**config.mk**
```make
export PLATFORM = ihp-sg13g2
export DESIGN_NAME = i2c_burst_arbiter
export DESIGN_NICKNAME = d
export VERILOG_FILES = /design/src/rtl/i2c_arb_pkg.sv /design/src/rtl/i2c_ack_sync.sv /design/src/rtl/i2c_burst_arbiter.sv
export SDC_FILE = /design/constraint.sdc
export NUM_CORES = 1
export LEC_CHECK = 0
export ABC_CLOCK_PERIOD_IN_PS = 2500
export BUFFER_PORTS_ARGS = -buffer_cell sg13g2_buf_2
export CAP_MARGIN = 10
export CORE_ASPECT_RATIO = 0.9
export CORE_MARGIN = 35
export CORE_UTILIZATION = 45
export CTS_BUF_LIST = sg13g2_buf_4 sg13g2_buf_8
export DETAILED_ROUTE_END_ITERATION = 12
export PLACE_DENSITY = 0.73
export SETUP_SLACK_MARGIN = 0.2
export SKIP_LAST_GASP = 1
export SYNTH_ARGS = -nofsm -noshare
export SYNTH_HDL_FRONTEND = slang
export SYNTH_HIERARCHICAL = 1
export SYNTH_SLANG_ARGS = --single-unit
export TNS_END_PERCENT = 1
```
**constraint.sdc**
```tcl
create_clock -name clk -period 2.5 [get_ports clk]
set_input_delay 0 -clock clk [delete_from_list [all_inputs] [get_ports clk]]
set_output_delay 0 -clock clk [all_outputs]
set_load 0.01 [all_outputs]
```
**src/rtl/i2c_arb_pkg.sv**
```systemverilog
// Shared types and defaults for the I2C burst arbiter.
// Build with I2C_ARB_TIMEOUT_EN defined to include the XFER watchdog.
package i2c_arb_pkg;

  typedef enum logic [2:0] {
    S_IDLE,
    S_GRANT,
    S_XFER,
    S_DONE,
    S_ABORT
  } state_e;

  localparam logic DIR_WR = 1'b0;
  localparam logic DIR_RD = 1'b1;

  localparam int BURST_LEN_DEF = 32;
  localparam int TIMEOUT_DEF   = 4096;

endpackage

```
**src/rtl/i2c_ack_sync.sv**
```systemverilog
// Brings the engine acknowledge into clk and turns each rise into
// a single-cycle pulse.
module i2c_ack_sync (
  input  logic clk,
  input  logic rst_n,
  input  logic ack_i,
  output logic pulse_o
);

  logic s1_q, s2_q, s3_q;

  always_ff @(posedge clk or negedge rst_n) begin
    if (!rst_n) begin
      s1_q <= 1'b0;
      s2_q <= 1'b0;
      s3_q <= 1'b0;
    end else begin
      s1_q <= ack_i;
      s2_q <= s1_q;
      s3_q <= s2_q;
    end
  end

  assign pulse_o = s2_q & ~s3_q;

endmodule

```
**src/rtl/i2c_burst_arbiter.sv**
```systemverilog
// Round-robin arbiter for two clients sharing one I2C byte engine.
// I2C_ARB_TIMEOUT_EN adds a watchdog that aborts a stalled burst.
module i2c_burst_arbiter
  import i2c_arb_pkg::*;
#(
  parameter int BURST_LEN = BURST_LEN_DEF,
  parameter int CNT_W     = 6,
  parameter int TIMEOUT   = TIMEOUT_DEF
) (
  input  logic       clk,
  input  logic       rst_n,
  input  logic [1:0] req,
  input  logic [1:0] dir,
  input  logic [7:0] wdata0,
  input  logic [7:0] wdata1,
  output logic [1:0] gnt,
  output logic       wr_pop,
  output logic [7:0] rd_data,
  output logic       rd_valid,
  output logic [1:0] done,
  output logic [1:0] err,
  output logic       eng_wr,
  output logic       eng_rd,
  output logic [7:0] eng_wdata,
  input  logic [7:0] eng_rdata,
  input  logic       eng_ack
);

  state_e state_q, state_d;
  logic owner_q, owner_d;
  logic last_q, last_d;
  logic dir_q, dir_d;
  logic [CNT_W-1:0] cnt_q, cnt_d;
  logic [7:0] wdat_q, wdat_d;
  logic [7:0] rdat_q, rdat_d;
  logic pop_q, pop_d;
  logic rdv_q, rdv_d;
  logic ack_p, wd_exp, win;
  logic [7:0] wsel;
  logic [1:0] own_oh;

  i2c_ack_sync u_sync (
    .clk     (clk),
    .rst_n   (rst_n),
    .ack_i   (eng_ack),
    .pulse_o (ack_p)
  );

  // Under contention the requester not served last wins.
  assign win    = (&req) ? ~last_q : req[1];
  assign wsel   = owner_q ? wdata1 : wdata0;
  assign own_oh = owner_q ? 2'b10 : 2'b01;

  always_comb begin
    state_d = state_q;
    owner_d = owner_q;
    last_d  = last_q;
    dir_d   = dir_q;
    cnt_d   = cnt_q;
    wdat_d  = wdat_q;
    rdat_d  = rdat_q;
    pop_d   = 1'b0;
    rdv_d   = 1'b0;
    unique case (state_q)
      S_IDLE: begin
        if (|req) begin
          owner_d = win;
          state_d = S_GRANT;
        end
      end
      S_GRANT: begin
        dir_d = dir[owner_q];
        cnt_d = '0;
        if (dir[owner_q] == DIR_WR) wdat_d = wsel;
        state_d = S_XFER;
      end
      S_XFER: begin
        if (pop_q) wdat_d = wsel;
        if (cnt_q == CNT_W'(BURST_LEN)) begin
          state_d = S_DONE;
        end else if (ack_p) begin
          cnt_d = cnt_q + 1'b1;
          if (dir_q == DIR_RD) begin
            rdat_d = eng_rdata;
            rdv_d  = 1'b1;
          end else begin
            pop_d = 1'b1;
          end
        end else if (wd_exp) begin
          state_d = S_ABORT;
        end
      end
      S_DONE, S_ABORT: begin
        last_d  = owner_q;
        state_d = S_IDLE;
      end
      default: state_d = S_IDLE;
    endcase
  end

  always_ff @(posedge clk or negedge rst_n) begin
    if (!rst_n) begin
      state_q <= S_IDLE;
      owner_q <= 1'b0;
      last_q  <= 1'b1;
      dir_q   <= DIR_WR;
      cnt_q   <= '0;
      wdat_q  <= '0;
      rdat_q  <= '0;
      pop_q   <= 1'b0;
      rdv_q   <= 1'b0;
    end else begin
      state_q <= state_d;
      owner_q <= owner_d;
      last_q  <= last_d;
      dir_q   <= dir_d;
      cnt_q   <= cnt_d;
      wdat_q  <= wdat_d;
      rdat_q  <= rdat_d;
      pop_q   <= pop_d;
      rdv_q   <= rdv_d;
    end
  end

`ifdef I2C_ARB_TIMEOUT_EN
  localparam int WD_W = $clog2(TIMEOUT) + 1;

  logic [WD_W-1:0] wd_q, wd_d;

  // Counts idle cycles in XFER; every ack pulse restarts it.
  always_comb begin
    wd_d = '0;
    if (state_q == S_XFER && !ack_p) wd_d = wd_q + 1'b1;
  end

  always_ff @(posedge clk or negedge rst_n) begin
    if (!rst_n) wd_q <= '0;
    else        wd_q <= wd_d;
  end

  assign wd_exp = (state_q == S_XFER) &&
                  (wd_q == WD_W'(TIMEOUT - 1));
  assign err    = (state_q == S_ABORT) ? own_oh : 2'b00;
`else
  assign wd_exp = 1'b0;
  assign err    = 2'b00;
`endif

  assign gnt       = (state_q == S_XFER) ? own_oh : 2'b00;
  assign eng_wr    = (state_q == S_XFER) && (dir_q == DIR_WR);
  assign eng_rd    = (state_q == S_XFER) && (dir_q == DIR_RD);
  assign done      = (state_q == S_DONE) ? own_oh : 2'b00;
  assign wr_pop    = pop_q;
  assign rd_valid  = rdv_q;
  assign rd_data   = rdat_q;
  assign eng_wdata = wdat_q;

endmodule

```
==> results of run 1 <==
==> worst reg2reg max path: stages, from the launching register on <==
cell and delay (ns):
dfrbpq_1 0.20, buf_1 0.14, buf_1 0.17, nor2_1 0.15, nand2_1 0.08, a21oi_1 0.07, nor2_1 0.04, dlygate4sd3_1 0.37
==> area by class of cell <==
type,instances,area share [%]
Sequential cell,32,43.9
Multi-Input combinational cell,88,29.8
Timing Repair Buffer,78,21.4
Clock buffer,9,3.66
Inverter,5,0.763
Tie cell,2,0.407
==> flip-flops by register name, summed over array words and instances (netlist names) <==
name	flops
eng_wdata	8
rd_data	8
cnt_q	6
state_q	2
dir_q	1
last_q	1
owner_q	1
rd_valid	1
u_sync/s1_q	1
u_sync/s2_q	1
u_sync/s3_q	1
wr_pop	1
==> metal layers <==
layer / routed length [um] / track usage [%]
Metal4: 67 / 0
Metal2: 3400 / 9.43
Metal5: 0 / 0
Metal3: 3030 / 6.46
==> logic make-up (layout without fill, tap and decap cells) <==
kind of cell | after synthesis | after routing
other | 1 | 2
AOI/OAI and AO/OA | 18 | 18
muxes | 26 | 26
buffers and inverters | 16 | 92
and+or+nand+nor | 44 | 44
DFF | 32 | 32
==> power by group <==
group / switching, W / total, W / internal [W]
logic: 0.000267 / 0.000571 / 0.000304
clock network: 0.000116 / 0.000248 / 0.000131
registers: 0.0000764 / 0.00103 / 0.000950
total: 0.000460 / 0.00185 / 0.00139
==> per-stage QoR <==
step / std cells / util, % / power [W] / hold WS [ns] / instance area, sq um
floorplan: 138 / - / 0.00138 / 0.0322 / 2790
global placement: 194 / 54.9 / 0.00157 / 0.0915 / 3260
detailed placement: 194 / 54.9 / 0.00160 / 0.0925 / 3260
CTS: 214 / 60.2 / 0.00187 / 0.0261 / 3570
global route: 214 / 60.2 / 0.00194 / 0.0253 / 3570
finish: 214 / 60.2 / 0.00185 / 0.0277 / 3570
==> path summary, 6_finish.rpt <==
| path | to |
|---|---|
| worst max-delay path | owner_q |
| worst min-delay path | state_q[0] |
| worst max register to register | owner_q |
| worst min register to register | u_sync/s2_q |
| max in group asynchronous | eng_wdata[0] |
| min in group clk | eng_wdata[2] |
==> placed cells by master (no fill, tap or decap), types with 3 or more instances in the layout <==
master,netlist,layout
dlygate4sd3_1,0,11
dfrbpq_1,32,32
a21oi_1,8,8
mux2_1,26,26
nand3_1,7,7
buf_1,7,13
buf_4,1,9
inv_1,5,5
nor2_1,10,10
nor3_1,4,4
o21ai_1,7,7
buf_2,1,54
and3_1,3,3
nand2_1,6,6
nand2b_1,3,3
==> what timing repair did <==
action | 4_1_cts | 5_1_grt
setup buffers | 0 | 0
hold buffers | 11 | 0
endpoints found under the hold margin | 10 | 0
==> flow_metrics.env, run 1 <==
export IMPL_run_status="finished clean"
export IMPL_grt_pass1_vias=1269
export IMPL_yosysMostFrequentCell="dfrbpq_1"
export IMPL_cp_depth=7
export IMPL_synth_top_cell_area_share_pct=56.3
export IMPL_reg2reg_from="state_q[0]"
export IMPL_path_clk_slew_ns=0.04
export IMPL_endpoint_kind="register"
export IMPL_gr_total_overflow=0
export IMPL_syn2layout_area_growth_pct=28.0
export IMPL_fin_setup_tns_ns=0
export IMPL_seq_area_frac_synth_pct=56.3
export IMPL_synth_area_leaders="dfrbpq_1 (56%), mux2_1 (17%), a21oi_1 (2.6%)"
export IMPL_grt_pass1_wl_um=9320
export IMPL_io_pins=57
export IMPL_cts_tree="done"
export IMPL_critical_path_buf_inv_count=3
export IMPL_crit_start="state_q[0]"
export IMPL_slew_headroom_pct=89.8
export IMPL_critPathKind="reg -> reg"
export IMPL_yosys_register_bits=32
export IMPL_maxCapViolations=0
export IMPL_place_ws_ns=1.33
export IMPL_drtIter0Drc=35
export IMPL_synthCells=137
export IMPL_design_core_area_sq_um=5930
export IMPL_synth_comb_area_leader="multiplexers"
export IMPL_leakagePower_nw=178
export IMPL_cp_data_arrival_time_ns=1.44
export IMPL_nFillCells=281
export IMPL_ant_nets=0
export IMPL_n_tap_cell=0
export IMPL_vdd_drop_max_mv=2.15
export IMPL_worst_pin_slew_ns=0.256
export IMPL_dieWidth_um=153
export IMPL_diodes=0
export IMPL_r2r_cells=7
export IMPL_die_area_sq_um=22100
export IMPL_start_kind="register"
export IMPL_required_ns=2.60
export IMPL_hold_path_class="in -> async"
export IMPL_initial_core_util_pct=47.0
export IMPL_fp_dieH_um=145
export IMPL_grt_util_all_layers_pct=3.91
export IMPL_yosysTopAreaCell="dfrbpq_1"
export IMPL_syn_cell_area_sq_um=2790
export IMPL_fanout_violations=0
export IMPL_yosysUniqueCellTypes=27
export IMPL_muxShareOfSynthArea_pct=16.9
export IMPL_via_per_inst=5.82
export IMPL_skew_ns=0.00404
export IMPL_fmax_ghz=0.748
export IMPL_port_buffers=54
export IMPL_setup_viol=0
export IMPL_yosys_most_used_dff="dfrbpq_1"
export IMPL_powerDensity_nw_per_um2=517
export IMPL_wire_per_inst_um=30.3
export IMPL_cp_max_fo=8
export IMPL_num_nets_final=247
export IMPL_worst_slack_ns=1.16
export IMPL_seq_area_sq_um=1570
export IMPL_numCtsBuffers=9
export IMPL_synth_compound_area_share_pct=6.25
export IMPL_period_minus_slack_ns=1.34
export IMPL_fin_crit_sh_pct=53.5
export IMPL_antenna_found_initial=0
export IMPL_multi_input_area_sq_um=1060
export IMPL_clockBufferDepth=2
export IMPL_crit_path_max_incr_delay_ns=0.37
export IMPL_synth_warnings=4
export IMPL_wirelength_um=6490
export IMPL_htree_levels=3
export IMPL_gp_congestion=0.599
export IMPL_cp_slowest_cell="dlygate4sd3_1"
export IMPL_grt_start_max_net_pins=9
export IMPL_worst_r2r_setup_slack_ns=1.16
export IMPL_maxSlewViolCount=0
export IMPL_synth_xor_area_share_pct=0
export IMPL_syn_avg_cell_area_sq_um=20.3
export IMPL_path_cells="buf_1, buf_1, nor2_1, nand2_1, a21oi_1, nor2_1, dlygate4sd3_1"
export IMPL_yosys_top_cells_count="dfrbpq_1 (32), mux2_1 (26), nor2_1 (10)"
export IMPL_ctsResizeCount=0
export IMPL_rows=19
export IMPL_drt_first_pass_iters=4
export IMPL_critPathTopFamily="buffers and inverters"
export IMPL_rsz0062_at_grt="no"
export IMPL_yosys_area_share_simple_pct=15.0
export IMPL_dp_hpwl_um=5280
export IMPL_hold_viol=0
export IMPL_clock_sinks=32
export IMPL_num_vias=1245
export IMPL_drive_above_1_share_pct=31.3
export IMPL_drc=0
export IMPL_clk_latency_ns=0.22
export IMPL_cts_root_buf="buf_4"
Note: power is estimated with default switching activity, not from simulation.
==> inputs of run 2 (changes only) <==
--- a/config.mk
+++ b/config.mk
@@ -5,7 +5,8 @@
 export SDC_FILE = /design/constraint.sdc
 export NUM_CORES = 1
 export LEC_CHECK = 0
-export ABC_CLOCK_PERIOD_IN_PS = 2500
+export ABC_AREA = 1
+export ABC_CLOCK_PERIOD_IN_PS = 1100
 export BUFFER_PORTS_ARGS = -buffer_cell sg13g2_buf_2
 export CAP_MARGIN = 10
 export CORE_ASPECT_RATIO = 0.9
@@ -13,7 +14,7 @@
 export CORE_UTILIZATION = 45
 export CTS_BUF_LIST = sg13g2_buf_4 sg13g2_buf_8
 export DETAILED_ROUTE_END_ITERATION = 12
-export PLACE_DENSITY = 0.73
+export PLACE_DENSITY = 0.76
 export SETUP_SLACK_MARGIN = 0.2
 export SKIP_LAST_GASP = 1
 export SYNTH_ARGS = -nofsm -noshare
==> constraint.sdc (replaced) <==
create_clock -name clk -period 1.1 [get_ports clk]
set_input_delay 0 -clock clk [delete_from_list [all_inputs] [get_ports clk]]
set_output_delay 0 -clock clk [all_outputs]
set_load 0.01 [all_outputs]
==> flow_metrics.env, run 2 <==
export IMPL_cts_tree="done"
export IMPL_vdd_drop_max_mv=10.9
export IMPL_fin_setup_tns_ns=0
export IMPL_port_buffers=54
export IMPL_htree_levels=3
export IMPL_maxCapViolations=0
export IMPL_grt_pass1_wl_um=9630
export IMPL_antenna_found_initial=0
export IMPL_fmax_ghz=1.04
export IMPL_required_ns=1.20
export IMPL_place_area_sq_um=3290
export IMPL_rows=18
export IMPL_critPathKind="reg -> reg"
export IMPL_endpoint_kind="register"
export IMPL_drt_first_pass_iters=4
export IMPL_critical_path_buf_inv_count=1
export IMPL_cp_max_fo=4
export IMPL_hold_end="eng_wdata[1]"
export IMPL_cp_slowest_cell="dfrbpq_1"
export IMPL_yosys_register_bits=32
export IMPL_switching_share_pct=28.5
export IMPL_intPower_w=0.00315
export IMPL_yosysUniqueCellTypes=22
export IMPL_worst_pin_slew_ns=0.222
export IMPL_syn_cell_area_sq_um=2750
export IMPL_critPathTopFamily="simple AND/OR/NAND/NOR gates"
export IMPL_syn2layout_area_growth_pct=39.8
export IMPL_grt_util_all_layers_pct=4.01
export IMPL_yosysTopAreaCell="dfrbpq_1"
export IMPL_run_status="finished clean"
export IMPL_r2r_end="cnt_q[1]"
export IMPL_leakagePower_nw=136
export IMPL_numCtsBuffers=9
export IMPL_num_vias=1419
export IMPL_rsz0062_at_grt="yes"
export IMPL_skew_ns=0.00373
export IMPL_n_tap_cell=0
export IMPL_p_seq_share_pct=54.3
export IMPL_drtIter0Drc=79
export IMPL_power_switching_w=0.00125
export IMPL_fanout_violations=0
export IMPL_yosysMostFrequentCell="dfrbpq_1"
export IMPL_hold_path_class="in -> reg"
export IMPL_final_area_sq_um=3840
export IMPL_period_minus_slack_ns=0.965
export IMPL_synthCells=173
export IMPL_synth_warnings=4
export IMPL_synth_area_leaders="dfrbpq_1 (57%), o21ai_1 (6.6%), nand2_1 (5.8%)"
export IMPL_via_per_inst=5.10
export IMPL_gr_total_overflow=0
export IMPL_path_cells="nor2_2, nand3_1, nand3_1, nand2_2, buf_1, nor2_2, a21oi_1"
export IMPL_wirelength_um=6700
export IMPL_setup_viol=0
export IMPL_crit_path_max_incr_delay_ns=0.21
export IMPL_hold_viol=0
export IMPL_synth_top_cell_area_share_pct=57.0
export IMPL_yosys_most_used_dff="dfrbpq_1"
export IMPL_clockBufferDepth=2
export IMPL_hold_depth=3
export IMPL_final_cell_mix="buf_2 (58), inv_1 (29), dfrbpq_1 (29), nand2_1 (20), o21ai_1 (20)"
export IMPL_dieWidth_um=152
export IMPL_syn_avg_cell_area_sq_um=15.9
export IMPL_grt_pass1_vias=1406
export IMPL_seq_area_frac_synth_pct=57.0
export IMPL_powerDensity_nw_per_um2=1150
export IMPL_yosys_top_cells_count="dfrbpq_1 (32), inv_1 (22), nand2_1 (22)"
export IMPL_power_frac_comb_pct=32.0
export IMPL_ant_nets=0
export IMPL_worst_r2r_setup_slack_ns=0.14
export IMPL_cts_root_buf="buf_4"
export IMPL_dp_hpwl_um=5090
export IMPL_num_nets_final=304
export IMPL_die_area_sq_um=22000
export IMPL_nFillCells=282
export IMPL_design_core_area_sq_um=5580
export IMPL_clkPwrFrac_pct=13.7
export IMPL_diodes=0
export IMPL_gp_congestion=0.550
export IMPL_min_delay_start="wdata1[1]"
export IMPL_initial_core_util_pct=49.3
export IMPL_drc=0
export IMPL_io_pins=57
export IMPL_reg2reg_from="cnt_q[0]"
export IMPL_clock_sinks=32
export IMPL_r2r_cells=7
export IMPL_start_kind="register"
export IMPL_slew_headroom_pct=91.2
export IMPL_maxSlewViolCount=0
export IMPL_clk_latency_ns=0.22
export IMPL_grt_start_max_net_pins=9
export IMPL_fp_dieH_um=144
export IMPL_path_clk_slew_ns=0.04
export IMPL_layout_commonest_cell="buf_2"
export IMPL_fin_crit_sh_pct=87.7
export IMPL_drive_above_1_share_pct=33.5
export IMPL_wire_per_inst_um=24.1
export IMPL_cp_data_arrival_time_ns=1.06
run 2: cell types whose count changed in the layout (fill, tap and decap cells not counted), sizes merged, moves of 6 or more:
| cell | previous run | this run |
|---|---|---|
| inv | 5 | 33 |
| mux2 | 26 | 0 |
| nand2 | 6 | 25 |
| nor2 | 10 | 25 |
| buf | 76 | 90 |
| o21ai | 7 | 20 |
| a21oi | 9 | 15 |
| nand2b | 3 | 9 |
run 2: worst max path at each step:
stage,startpoint,end,depth (start not counted)
2_1_floorplan,state_q[1],eng_wdata[3],8
3_3_place_gp,cnt_q[0],rd_data[5],8
3_5_place_dp,cnt_q[0],rd_data[7],8
4_1_cts,state_q[1],rd_data[0],7
5_1_grt,cnt_q[5],cnt_q[1],8
6_report,cnt_q[0],cnt_q[1],7
run 2: power by group through the flow:
| stage | registers (W) | clock network [W] | logic [W] |
|---|---|---|---|
| floorplan | 0.00241 | 0 | 0.000675 |
| global placement | 0.00239 | 0 | 0.00125 |
| detailed placement | 0.00239 | 0 | 0.00127 |
| CTS | 0.00238 | 0.000623 | 0.00139 |
| global route | 0.00243 | 0.000663 | 0.00157 |
| finish | 0.00239 | 0.000604 | 0.00141 |
run 2: layout make-up:
| cell class | instances | area (sq um) | area share, % |
|---|---|---|---|
| Multi-Input combinational cell | 108 | 951 | 24.7 |
| Timing Repair Buffer | 94 | 978 | 25.4 |
| Clock inverter | 7 | 38.1 | 0.991 |
| Tie cell | 2 | 14.5 | 0.378 |
| Clock buffer | 9 | 131 | 3.40 |
| Sequential cell | 32 | 1570 | 40.9 |
| Inverter | 26 | 160 | 4.15 |
run 2: worst register-to-register path, stage delays in order (launching register included):
cell,delay [ns]
dfrbpq_1,0.21
nor2_2,0.08
nand3_1,0.15
nand3_1,0.11
nand2_2,0.08
buf_1,0.11
nor2_2,0.07
a21oi_1,0.04
run 2: logic make-up (layout without fill, tap and decap cells):
group                  after synthesis  in the layout  synth area share, %
AOI/OAI and AO/OA                   36             36                 12.4
other                                1              2                0.264
and+or+nand+nor                     72             72                 21.6
DFF                                 32             32                 57.0
buffers and inverters               32            136                 8.71
run 2: metrics by stage:
| step | total power (W) | hold slack [ns] | utilization (%) | worst slack, ns | instances |
|---|---|---|---|---|---|
| floorplan | 0.00309 | 0.0322 | - | 0.210 | 174 |
| global placement | 0.00363 | 0.0917 | 58.9 | 0.106 | 234 |
| detailed placement | 0.00366 | 0.0919 | 58.9 | 0.0776 | 234 |
| CTS | 0.00440 | 0.00216 | 68.1 | 0.174 | 276 |
| global route | 0.00466 | 0.00395 | 68.8 | 0.0463 | 278 |
| finish | 0.00440 | 0.00742 | 68.8 | 0.135 | 278 |
run 2: timing repair:
action,4_1_cts,5_1_grt
hold buffers,12,1
cloned,0,0
endpoints found under the setup margin,23,26
gates resized for setup,10,3
hold endpoints to repair,11,1
setup buffers,14,1
pin swaps,2,2
run 2: per-layer routing:
layer	part of all wire (%)	wire [um]	up-vias	global-route usage [%]
Metal2	54	3630	628	9.22
Metal3	45	3040	14	7.03
Metal1	-	-	777	-
Metal5	0	0	-	0
Metal4	0.58	39	0	0
